### config.mk
export PLATFORM = ihp-sg13g2
export DESIGN_NAME = tdc
export DESIGN_NICKNAME = d
export VERILOG_FILES = /design/src/rtl/tdc_pkg.sv /design/src/rtl/tdc_therm2bin.sv /design/src/rtl/tdc.sv
export SDC_FILE = /design/constraint.sdc
export NUM_CORES = 1
export LEC_CHECK = 0
export BUFFER_PORTS_ARGS = -buffer_cell sg13g2_buf_2
export CAP_MARGIN = 20
export CORE_AREA = 30 30 167 116
export CTS_CLUSTER_DIAMETER = 120
export DETAILED_ROUTE_END_ITERATION = 7
export DIE_AREA = 0 0 197 146
export GPL_ROUTABILITY_DRIVEN = 0
export HOLD_SLACK_MARGIN = 0.03
export RECOVER_POWER = 50
export SLEW_MARGIN = 30
export SYNTH_ARGS = -nofsm -noshare
export SYNTH_HDL_FRONTEND = slang
export SYNTH_HIERARCHICAL = 1
export SYNTH_SLANG_ARGS = --single-unit
export TNS_END_PERCENT = 20
### constraint.sdc
create_clock -name clk -period 4.5 [get_ports clk]
set_input_delay 1.35 -clock clk [delete_from_list [all_inputs] [get_ports clk]]
set_output_delay 1.35 -clock clk [all_outputs]
set_load 0.02 [all_outputs]
### src/rtl/tdc_pkg.sv
// Shared types and sizes for the tapped-delay-line TDC.
`timescale 1ns/1ps
package tdc_pkg;
  localparam int unsigned N_TAPS   = 32;
  localparam int unsigned FINE_W   = $clog2(N_TAPS);
  localparam int unsigned COARSE_W = 4;

  typedef enum logic {
    IDLE,
    ARMED
  } state_t;

  typedef logic [N_TAPS-1:0] therm_t;
endpackage

### src/rtl/tdc_therm2bin.sv
// Thermometer to binary: count of consecutive ones from bit 0, clamped to N_TAPS-1.
`timescale 1ns/1ps
module tdc_therm2bin
  import tdc_pkg::*;
(
  input  therm_t            therm,
  output logic [FINE_W-1:0] bin
);

  logic            run;
  logic [FINE_W:0] ones;

  always_comb begin
    run  = 1'b1;
    ones = '0;
    for (int unsigned i = 0; i < N_TAPS; i++) begin
      run  = run & therm[i];
      ones = ones + {{FINE_W{1'b0}}, run};
    end
    bin = (ones > (FINE_W+1)'(N_TAPS-1)) ? FINE_W'(N_TAPS-1) : ones[FINE_W-1:0];
  end

endmodule

### src/rtl/tdc.sv
// Hit-pulse width TDC: 100 MHz coarse count plus fine start/stop bins from two delay lines.
// Define TDC_SATURATE_EN to saturate the coarse count at 15 instead of wrapping.
`timescale 1ns/1ps
module tdc
  import tdc_pkg::*;
#(
  parameter real TAP_DELAY = 0.3
) (
  input  logic                clk,
  input  logic                rst,
  input  logic                hit,
  output logic [FINE_W-1:0]   bin_out_start,
  output logic [FINE_W-1:0]   bin_out_stop,
  output logic [COARSE_W-1:0] out_count
);

  logic line_h [N_TAPS+1];
  logic line_n [N_TAPS+1];

  assign line_h[0] = hit;
  assign line_n[0] = ~hit;

  generate
    for (genvar i = 1; i <= N_TAPS; i++) begin : g_tap
`ifdef SYNTHESIS
      assign line_h[i] = line_h[i-1];
      assign line_n[i] = line_n[i-1];
`else
      assign #(TAP_DELAY) line_h[i] = line_h[i-1];
      assign #(TAP_DELAY) line_n[i] = line_n[i-1];
`endif
    end
  endgenerate

  therm_t taps_h, taps_n;

  always_comb begin
    taps_h = '0;
    taps_n = '0;
    for (int unsigned i = 0; i < N_TAPS; i++) begin
      taps_h[i] = line_h[i+1];
      taps_n[i] = line_n[i+1];
    end
  end

  therm_t     therm_s, therm_p;
  logic [2:0] h_hist;
  logic [2:0] vld;

  always_ff @(posedge clk or posedge rst) begin
    if (rst) begin
      therm_s <= '0;
      therm_p <= '0;
      h_hist  <= '0;
      vld     <= '0;
    end else begin
      therm_s <= taps_h;
      therm_p <= taps_n;
      h_hist  <= {h_hist[1:0], line_h[0]};
      vld     <= {vld[1:0], 1'b1};
    end
  end

  // A start needs two low samples before it: enforces stop-to-start spacing
  // and rejects a hit that was already high when reset released.
  logic quiet, rise, fall, runt;

  assign quiet = vld[2] & ~h_hist[1] & ~h_hist[2];
  assign rise  = quiet & h_hist[0];
  assign runt  = quiet & ~h_hist[0] & (|therm_s);
  assign fall  = h_hist[1] & ~h_hist[0];

  // A sub-cycle pulse has already left the head of the line; its start edge
  // is the far end of the first run of ones, so leading zeros are filled.
  therm_t fill, start_vec;
  logic   seen;

  always_comb begin
    seen = 1'b0;
    fill = '0;
    for (int unsigned i = 0; i < N_TAPS; i++) begin
      fill[i] = therm_s[i] | ~seen;
      seen    = seen | therm_s[i];
    end
    start_vec = h_hist[0] ? therm_s : fill;
  end

  logic [FINE_W-1:0] start_bin, stop_bin;

  tdc_therm2bin u_start_bin (
    .therm (start_vec),
    .bin   (start_bin)
  );

  tdc_therm2bin u_stop_bin (
    .therm (therm_p),
    .bin   (stop_bin)
  );

  state_t state, state_nx;
  logic   start_ld, stop_ld;

  always_ff @(posedge clk or posedge rst) begin
    if (rst) state <= IDLE;
    else     state <= state_nx;
  end

  always_comb begin
    state_nx = state;
    start_ld = 1'b0;
    stop_ld  = 1'b0;
    case (state)
      IDLE: begin
        if (rise) begin
          state_nx = ARMED;
          start_ld = 1'b1;
        end else if (runt) begin
          start_ld = 1'b1;
          stop_ld  = 1'b1;
        end
      end
      ARMED: begin
        if (fall) begin
          state_nx = IDLE;
          stop_ld  = 1'b1;
        end
      end
      default: state_nx = IDLE;
    endcase
  end

  logic [FINE_W-1:0]   start_code;
  logic [COARSE_W-1:0] cnt, cnt_inc;

  always_comb begin
`ifdef TDC_SATURATE_EN
    cnt_inc = (cnt == '1) ? cnt : cnt + 1'b1;
`else
    cnt_inc = cnt + 1'b1;
`endif
  end

  // Events are acted on one edge after capture, so cnt counts edges since Cs.
  always_ff @(posedge clk or posedge rst) begin
    if (rst) begin
      cnt           <= '0;
      start_code    <= '0;
      bin_out_start <= '0;
      bin_out_stop  <= '0;
      out_count     <= '0;
    end else begin
      cnt <= (state == IDLE) ? COARSE_W'(1) : cnt_inc;
      if (start_ld) start_code <= start_bin;
      if (stop_ld) begin
        bin_out_start <= (state == IDLE) ? start_bin : start_code;
        bin_out_stop  <= stop_bin;
        out_count     <= (state == IDLE) ? '0 : cnt;
      end
    end
  end

endmodule

==> metrics.md, run 1 <==
| Metric | Value |
|---|---|
| FF/Latch Area | 1520 µm² |
| Post-route ant nets | 0 |
| Well Taps | 0 |
| Avg Cell Area, Syn | 14.3 µm² |
| Internal power | 528 µW |
| Leak Pwr | 354 nW |
| Sequential share of power | 64.4% |
| Fraction of layout cells with a size suffix above 1 | 8.92% |
| Clock sink total | 31 |
| Rows | 22 |
| Clock network fraction of design power | 20.5% |
| Most common cell after layout, fill and taps aside | tiehi |
| Worst-skew pair later-pin latency | 0.21 ns |
| Root Driver | buf_4 |
| Dpl hpwl | 7200 µm |
| Yosys reg bits | 31 |
| Worst EP arrival | 3.34 ns |
| Drt via density | 5.24 |
| Avg WL per Cell | 17.3 µm |
| Die ar. | 28800 µm² |
| Maximum fanout along the worst path | 8 |
| Vias in the first global route | 2590 |
| Synthesized area | 4940 µm² |
| Antenna cells | 0 |
| Starting Density | 43.5% |
| Num ports | 17 |
| Port Buf Inserts | 16 |
| Switching pwr | 126 µW |
| Worst flop-to-flop path startpoint | therm_p[0]$_DFF_PP0_ |
| Relative slew slack | 73.8% |
| Final setup fails | 0 |
| Worst-Margin Slew | 0.657 ns |
| Crit path launch type | register |
| Top-area cell type share of the netlist area | 30.8% |
| Hold Crit Depth | 0 |
| Iteration-0 DRC Markers | 132 |
| P&R area growth vs syn | 23.2% |
| Status | finished clean |
| R2r setup slk | 1.27 ns |
| Syn Inst Count | 345 |
| WHS Endpoint | vld[2]$_DFF_PP0_ |
| R2R depth | 15 |
| Max-cap violations | 0 |
| Unrepaired setup endpoints after global routing | false |
| Initial antenna violation count | 0 |
| Most frequent cells in the layout | tiehi (107), nand3_1 (37), nand2_1 (36) |
| TritonCTS clock tree | built |
| Clock Tree Buf Depth | 2 |
| Final hold violations | 0 |
| Setup WS pre-CTS | 1.32 ns |
| DIE HEIGHT | 146 µm |
| Worst reg2reg endpoint | bin_out_stop[3]$_DFFE_PP0P_ |
| Clock Pin Slew Worst Setup and Hold Paths | 0.04 ns |
| Worst EP required | 4.60 ns |
| Post-CTS setup buffers | 0 |
| Tcrit/Tclk final | 71.9% |
| Worst vdd ir | 2200 µV |
| Remaining global-route overflow | 0 |
| Multi-input gate area | 3310 µm² |
| Cell taking the most area after synthesis | dfrbpq_1 |
| Switch share | 19.3% |
| FMAX | 0.309 GHz |
| Pwr per Cell Area | 108 nW/µm² |
| Cts repair resizes | 0 |
| DRC Markers | 0 |
| H-tree levels | 3 |
| CP Class | register to register |
| Filler cells | 664 |
| Kind of cell adding the most delay to the critical path | simple AND/OR/NAND/NOR gates |
| First-pass GRT wire length | 14000 µm |
| First drt pass iteration count | 4 |
| Worst hold start | vld[1]$_DFF_PP0_ |
| CTS buffer count | 9 |
| PnR worst setup slack | 1.27 ns |
| Crit. End Element | register |
| Comb pwr share | 15.2% |
| Max-fanout violation count | 0 |
| Fin nets | 497 |
| Hold_buf cts | 0 |
| Sequential area share after synthesis | 30.8% |
| CP Cell Sequence | buf_1 > buf_1 > buf_1 > nand4_1 > nor4_2 > a221oi_1 > a21oi_2 > xnor2_1 > a21oi_2 > xnor2_1 > xnor2_1 > a221oi_1 > mux2_1 > nor4_2 > mux2_1 |
| GRT Resource Usage Total | 4.05% |
| Vias | 2583 |
| Die W | 197 µm |
| Buffer and inverter count on the worst path | 3 |
| Yosys cell types | 33 |
| Yosys warns | 5 |
| Core region area | 11300 µm² |
| Synth top area cells | dfrbpq_1 (31%), mux2_1 (7.7%), nand3_1 (6.8%), nand2_1 (5.3%), and2_1 (5.0%) |
| Clock Skew | 0.00266 ns |
| Final WL | 8520 µm |
| Delay of the slowest critical-path stage | 0.31 ns |
| Final worst path period need | 3.23 ns |
| Worst min-delay path class | register to register |
| Setup TNS | 0 ns |
| Crit-path slowest cell | nor4_2 |
| Pins Over Slew Limit | 0 |
| Largest net degree at the start of global routing | 9 |
power groups by stage:
stage	Combinational, mW	Sequential, mW	Clock, mW
after floorplan	0.0556	0.439	0
after global placement	0.0961	0.426	0
after detailed placement	0.0967	0.426	0
after CTS	0.0970	0.422	0.138
after global routing	0.111	0.424	0.150
final	0.0992	0.421	0.134
synth_stat cells:
cell	number
buf_4	1
o21ai_1	14
nand4_1	14
xor2_1	5
nand2_2	1
buf_2	1
nor2b_1	2
nor4_1	4
nand3b_1	5
a21o_1	9
a21oi_1	18
and4_1	14
dfrbpq_1	31
nor2_1	16
nand3_1	37
buf_1	2
and2_1	27
or3_1	2
or2_1	6
a221oi_1	4
nor4_2	5
xnor2_1	12
inv_1	10
and3_1	10
mux2_2	8
nor3_1	12
nand2b_1	7
a21oi_2	4
nand2_1	36
a22oi_1	4
tiehi	1
mux2_1	21
or3_2	2
state kept, by name, summed over array words and instances (netlist names):
signal	count
h_hist	3
cnt	4
bin_out_start	5
start_code	5
out_count	4
state	1
vld	3
bin_out_stop	5
therm_p	1
through the flow:
stage / hold WS, ns / power, mW / cell area (µm²) / util, % / std cells
finish: 0.191 / 0.655 / 6080 / 53.7 / 493
detailed placement: 0.184 / 0.523 / 5960 / 52.6 / 483
global route: 0.197 / 0.684 / 6080 / 53.7 / 493
CTS: 0.192 / 0.658 / 6090 / 53.8 / 493
floorplan: 0.184 / 0.495 / 5710 / - / 451
global placement: 0.185 / 0.522 / 5960 / 52.6 / 483
logic make-up (layout without fill, tap and decap cells):
family,after synthesis,in the layout,share of synthesized area (%)
buffers and inverters,14,56,1.87
other,1,107,0.147
flip-flops,31,31,30.8
AO/OA/AOI/OAI,53,53,11.4
XOR/XNOR,17,17,5.00
AND/OR/NAND/NOR,200,200,39.8
multiplexers,29,29,11.0
how the worst max path moves through the flow:
stage	start	endpoint	depth (start not counted)
CTS	therm_p[0]$_DFF_PP0_	bin_out_stop[3]$_DFFE_PP0P_	15
global route	therm_p[0]$_DFF_PP0_	bin_out_stop[3]$_DFFE_PP0P_	15
floorplan	therm_p[0]$_DFF_PP0_	bin_out_stop[3]$_DFFE_PP0P_	12
finish	therm_p[0]$_DFF_PP0_	bin_out_stop[3]$_DFFE_PP0P_	15
detailed placement	therm_p[0]$_DFF_PP0_	bin_out_stop[3]$_DFFE_PP0P_	15
global placement	therm_p[0]$_DFF_PP0_	bin_out_stop[3]$_DFFE_PP0P_	15
metal layers:
metal | vias to the layer above | wire [µm] | global-route usage (%)
Metal5 | - | 0 | 0
Metal4 | 0 | 89 | 0
Metal3 | 25 | 4360 | 7.74
Metal2 | 1079 | 4070 | 8.48
Metal1 | 1479 | - | -
layout make-up:
cell class                      count  area share (%)
Clock buffer                        9            2.15
Clock inverter                      1          0.0895
Inverter                           10           0.895
Multi-Input combinational cell    299            54.4
Sequential cell                    31            25.0
Tie cell                          107            12.8
Timing Repair Buffer               36            4.77
(Power assumes the default switching activity.)
==> inputs of run 2 (changes only) <==
clock period = 2.9 ns   (was 4.5 ns; I/O delays follow)
==> metrics.md, run 2 (synthesis results as in run 1) <==
| Metric | Value |
|---|---|
| Status | finished clean |
| Final worst path period need | 2.70 ns |
| Vias | 2605 |
| DIE HEIGHT | 146 µm |
| Worst-skew pair later-pin latency | 0.22 ns |
| Num ports | 17 |
| Max-fanout violation count | 0 |
| R2r setup slk | 0.20 ns |
| Worst-Margin Slew | 0.654 ns |
| Max-cap violations | 0 |
| Vias in the first global route | 2753 |
| Pwr per Cell Area | 169 nW/µm² |
| PnR worst setup slack | 0.196 ns |
| Dpl hpwl | 7310 µm |
| Clock Tree Buf Depth | 2 |
| Worst hold start | vld[1]$_DFF_PP0_ |
| Switch share | 19.6% |
| Tcrit/Tclk final | 93.2% |
| Remaining global-route overflow | 0 |
| Layout Utilization | 54.8% |
| Core region area | 11300 µm² |
| Fraction of layout cells with a size suffix above 1 | 9.23% |
| Leak Pwr | 346 nW |
| Rows | 22 |
| Drt via density | 5.12 |
| Total placed instance area | 6000 µm² |
| Worst reg2reg endpoint | bin_out_stop[3]$_DFFE_PP0P_ |
| Worst vdd ir | 3360 µV |
| Setup TNS | 0 ns |
| Maximum fanout along the worst path | 8 |
| Final hold violations | 0 |
| Clock sink total | 31 |
| Clock network fraction of design power | 22.7% |
| Avg WL per Cell | 17.2 µm |
| Sequential share of power | 62.3% |
| Worst EP arrival | 2.81 ns |
| P&R area growth vs syn | 25.9% |
| Largest net degree at the start of global routing | 9 |
| Well Taps | 0 |
| WHS Endpoint | vld[2]$_DFF_PP0_ |
| H-tree levels | 3 |
| R2R depth | 17 |
| Hold Crit Depth | 0 |
| Post-route ant nets | 0 |
| CTS buffer count | 9 |
| Final WL | 8760 µm |
| Relative slew slack | 73.9% |
| Crit path launch type | register |
| FMAX | 0.370 GHz |
| Fin area | 6210 µm² |
| Comb pwr share | 15.0% |
| Die ar. | 28800 µm² |
| Initial antenna violation count | 0 |
| Filler cells | 666 |
| Die W | 197 µm |
| DRC Markers | 0 |
| Clock Pin Slew Worst Setup and Hold Paths | 0.04 ns |
| Setup WS pre-CTS | 0.0828 ns |
| Largest regs | bin_out_start: 5 flops, bin_out_stop: 5 flops, start_code: 5 flops |
| FF/Latch Area | 1520 µm² |
| Clock Skew | 0.00473 ns |
| Starting Density | 43.5% |
| Worst min-delay path class | register to register |
| CP Class | register to register |
| Most common cell after layout, fill and taps aside | tiehi |
| Multi-input gate area | 3320 µm² |
| Switching pwr | 206 µW |
| Internal power | 845 µW |
| Worst EP required | 3.00 ns |
| Crit. End Element | register |
| Antenna cells | 0 |
| First-pass GRT wire length | 14800 µm |
| Worst flop-to-flop path startpoint | therm_p[0]$_DFF_PP0_ |
| Fin nets | 507 |
| Pins Over Slew Limit | 0 |
| Port Buf Inserts | 16 |
| GRT Resource Usage Total | 4.20% |
| Root Driver | buf_4 |
| First drt pass iteration count | 4 |
| Most frequent cells in the layout | tiehi (107), nand3_1 (37), nand2_1 (36), buf_1 (36), dfrbpq_1 (30) |
| Final setup fails | 0 |
| Iteration-0 DRC Markers | 157 |
| TritonCTS clock tree | built |
-- run 2: cell count changes in the layout (fill, tap and decap cells not counted), sizes merged --
| cell | before | now |
|---|---|---|
| buf | 45 | 61 |
-- run 2: metal layers --
metal / vias to the layer above / track usage, % / wire length [µm]
Metal1: 1509 / - / -
Metal2: 1073 / 8.86 / 4290
Metal3: 23 / 8.00 / 4400
Metal4: 0 / 0 / 68
Metal5: - / 0 / 0
-- run 2: area by class of cell --
| class | count | area share (%) |
|---|---|---|
| clock buffers | 15 | 2.80 |
| clock inverters | 1 | 0.0876 |
| inverters | 10 | 0.876 |
| multi-input cells | 299 | 53.4 |
| flip-flops and latches | 31 | 24.5 |
| tie cells | 107 | 12.5 |
| repair buffers | 46 | 5.84 |
-- run 2: what timing repair did --
item,in CTS,in global routing
resized for setup,0,2
hold buffers,0,0
endpoints found under the setup margin,0,2
hold endpoints to repair,0,0
setup buffers,0,4
-- run 2: worst max-delay path by stage --
stage / startpoint / end / slack, ns / depth (start not counted)
after detailed placement: therm_p[0]$_DFF_PP0_ / bin_out_stop[3]$_DFFE_PP0P_ / 0.08 / 16
after global routing: therm_p[0]$_DFF_PP0_ / bin_out_stop[3]$_DFFE_PP0P_ / -0.006 / 17
final: therm_p[0]$_DFF_PP0_ / bin_out_stop[3]$_DFFE_PP0P_ / 0.20 / 17
after floorplan: therm_p[0]$_DFF_PP0_ / bin_out_stop[3]$_DFFE_PP0P_ / 0.04 / 12
after CTS: therm_p[0]$_DFF_PP0_ / bin_out_stop[3]$_DFFE_PP0P_ / 0.07 / 16
after global placement: therm_p[0]$_DFF_PP0_ / bin_out_stop[3]$_DFFE_PP0P_ / 0.14 / 14
-- run 2: through the flow --
| stage | power (mW) | hold slack [ns] | std cells |
|---|---|---|---|
| 3_3_place_gp | 0.811 | 0.185 | 489 |
| 5_1_grt | 1.10 | 0.196 | 509 |
| 3_5_place_dp | 0.813 | 0.186 | 489 |
| 6_report | 1.05 | 0.191 | 509 |
| 4_1_cts | 1.05 | 0.193 | 505 |
| 2_1_floorplan | 0.767 | 0.184 | 451 |
-- run 2: power groups by stage --
stage	Combinational, mW	Clock [mW]	Sequential, mW
2_1_floorplan	0.0850	0	0.682
3_3_place_gp	0.150	0	0.661
3_5_place_dp	0.151	0	0.662
4_1_cts	0.152	0.245	0.656
5_1_grt	0.177	0.262	0.660
6_report	0.157	0.239	0.654
-- run 2: critical path, stage by stage (launching register included) --
cell and delay (ns):
dfrbpq_2 0.22, buf_1 0.13, buf_1 0.16, buf_1 0.13, buf_1 0.14, buf_1 0.16, and2_1 0.13, and2_1 0.11
a21oi_2 0.07, xnor2_1 0.09, buf_2 0.14, mux2_2 0.22, or2_1 0.13, or2_1 0.12, a221oi_1 0.23, mux2_1 0.22
nor4_2 0.09, mux2_1 0.12
==> inputs of run 3 (changes only) <==
CORE_AREA = 30 30 93 96   (was 30 30 167 116)
DIE_AREA = 0 0 123 126   (was 0 0 197 146)
SYNTH_HIERARCHICAL = not set   (was 1)
==> metrics.md, run 3 <==
| Metric | Value |
|---|---|
| Status | finished clean |
| Final worst path period need | 1.48 ns |
| Setup WS pre-CTS | 1.20 ns |
| DIE HEIGHT | 126 µm |
| Rows | 17 |
| First drt pass iteration count | 3 |
| Worst min-delay path class | register to register |
| Max-fanout violation count | 0 |
| R2R depth | 2 |
| H-tree levels | 2 |
| Cts repair resizes | 0 |
| Iteration-0 DRC Markers | 17 |
| Yosys reg bits | 19 |
| Sequential area share after synthesis | 71.7% |
| Leak Pwr | 169 nW |
| CP Cell Sequence | buf_2 > inv_1 > buf_1 > buf_1 |
| Setup TNS | 0 ns |
| Root Driver | buf_2 |
| Wire length on Metal4 | 10 µm |
| Num ports | 17 |
| R2r setup slk | 1.98 ns |
| Unrepaired setup endpoints after global routing | false |
| Most common cell in the netlist | dfrbpq_1 |
| Fraction of layout cells with a size suffix above 1 | 30.4% |
| DRC Markers | 0 |
| Synth top area cells | dfrbpq_1 (72%), mux2_1 (8.4%), buf_1 (4.5%), xnor2_1 (2.2%), and2_1 (2.1%) |
| Post-synth top flop | dfrbpq_1 |
| Crit. End Element | async pin |
| Worst hold start | vld[1]$_DFF_PP0_ |
| CTS buffer count | 5 |
| Crit path launch type | primary input |
| Critical Path End | cnt[2]$_DFF_PP0_ |
| DRT Metal2 WL | 944 µm |
| Post-route ant nets | 0 |
| Worst-Margin Slew | 0.354 ns |
| Worst flop-to-flop path startpoint | state$_DFF_PP0_ |
| Syn Nets | 57 |
| Final setup fails | 0 |
| Delay of the slowest critical-path stage | 0.25 ns |
| Avg WL per Cell | 26.6 µm |
| Pins Over Slew Limit | 0 |
| Worst-skew pair later-pin latency | 0.18 ns |
| Clock Pin Slew Worst Setup and Hold Paths | 0.05 ns |
| Worst EP required | 2.91 ns |
| Top-area cell type share of the netlist area | 71.7% |
| Relative slew slack | 85.9% |
| Remaining global-route overflow | 0 |
| Die ar. | 15500 µm² |
| Well Taps | 0 |
| Final WL | 1840 µm |
| Largest net degree at the start of global routing | 9 |
| Worst reg2reg endpoint | bin_out_start[2]$_DFFE_PP0P_ |
| PnR worst setup slack | 1.42 ns |
| Maximum fanout along the worst path | 8 |
| Crit-path slowest cell | buf_1 |
| Clock sink total | 19 |
| First-pass GRT wire length | 2740 µm |
| Cell taking the most area after synthesis | dfrbpq_1 |
| Vias | 369 |
| Routed length on Metal3 | 880 µm |
| Pwr per Cell Area | 414 nW/µm² |
| Synthesized area | 1300 µm² |
| CP Class | primary input to async pin |
| TritonCTS clock tree | built |
| Final hold violations | 0 |
| Initial antenna violation count | 0 |
| Hold WS | 0.202 ns |
| Avg Cell Area, Syn | 24.0 µm² |
| P&R area growth vs syn | 10.6% |
| Yosys cell types | 16 |
| Placed Cells | 63 |
| Non-Filler Instances | 69 |
| Crit-path most repeated cell | buf_1 |
| Antenna cells | 0 |
| Hold_buf cts | 0 |
| Clock Tree Buf Depth | 2 |
| GRT Resource Usage Total | 1.76% |
| Fin nets | 73 |
| Die W | 123 µm |
| Syn Inst Count | 54 |
| FMAX | 0.674 GHz |
| Tcrit/Tclk final | 51.1% |
| Starting Density | 32.4% |
| Worst EP arrival | 1.49 ns |
| Most frequent cells in the layout | buf_2 (21), dfrbpq_1 (19), mux2_1 (6) |
| Port Buf Inserts | 16 |
| Vias in the first global route | 395 |
| Most common cell after layout, fill and taps aside | buf_2 |
| Drt via density | 5.35 |
| Core region area | 4010 µm² |
| Clock Skew | 0.00267 ns |
| Crit path from | rst |
| Max-cap violations | 0 |
| Top cells by count, synth | dfrbpq_1 (19), buf_1 (8), mux2_1 (6) |
| Yosys warns | 1 |
| Largest regs | cnt: 4 flops, out_count: 4 flops |
| Post-CTS setup buffers | 0 |
| Worst vdd ir | 1150 µV |
==> run 3: cell types whose count changed after synthesis, moves of 9 or more <==
cell      previous run  this run
and3_1              10         0
a21o_1               9         0
and2_1              27         3
a21oi_1             18         0
nand2_1             36         2
nand3_1             37         1
xnor2_1             12         2
and4_1              14         0
nor2_1              16         0
o21ai_1             14         2
dfrbpq_1            31        19
nor3_1              12         1
nand4_1             14         0
mux2_1              21         6
==> run 3: critical path, delay by kind of cell <==
| family | cells | cell delay, ns |
|---|---|---|
| buffers and inverters | 4 | 0.63 |
==> run 3: final cells by class <==
cell class	instances	area [µm²]
clock buffer	5	45.4
clock inverter	1	5.44
fill	252	2570
inverter	3	16.3
multi-input combinational	22	270
sequential	19	931
tie	1	7.26
timing repair buffer	18	160
==> run 3: stage by stage <==
stage,area [µm²],total power [mW],util (%)
detailed placement,1380,0.519,34.5
floorplan,1300,0.475,-
global route,1440,0.619,35.8
global placement,1380,0.517,34.5
finish,1440,0.594,35.8
CTS,1440,0.603,35.8
==> run 3: kinds of logic after synthesis <==
family	count (synthesis)	share of synthesized area (%)
DFF	19	71.7
buffers and inverters	12	6.85
and+or+nand+nor	11	7.69
muxes	6	8.39
xor gates and xnor gates	3	3.36
AOI/OAI and AO/OA	2	1.40
other	1	0.559
==> run 3: worst min path at each step <==
stage,endpoint,slack [ns],depth (start not counted)
2_1_floorplan,vld[1]$_DFF_PP0_,0.18,0
6_report,vld[2]$_DFF_PP0_,0.20,0
3_3_place_gp,vld[2]$_DFF_PP0_,0.18,0
3_5_place_dp,vld[2]$_DFF_PP0_,0.19,0
5_1_grt,vld[2]$_DFF_PP0_,0.21,0
4_1_cts,vld[2]$_DFF_PP0_,0.20,0
==> run 3: metal layers <==
| layer | global-route usage [%] | vias to the layer above | share of wire (%) |
|---|---|---|---|
| Metal4 | 0 | 0 | 0.54 |
| Metal1 | - | 210 | - |
| Metal3 | 2.90 | 4 | 48 |
| Metal2 | 4.30 | 155 | 51 |
| Metal5 | 0 | - | 0 |
==> run 3: power by group <==
part	internal, mW	switching [mW]	total (mW)
Clock	0.0352	0.0515	0.0868
Sequential	0.385	0.0169	0.402
Combinational	0.0447	0.0607	0.105
Total	0.465	0.129	0.594
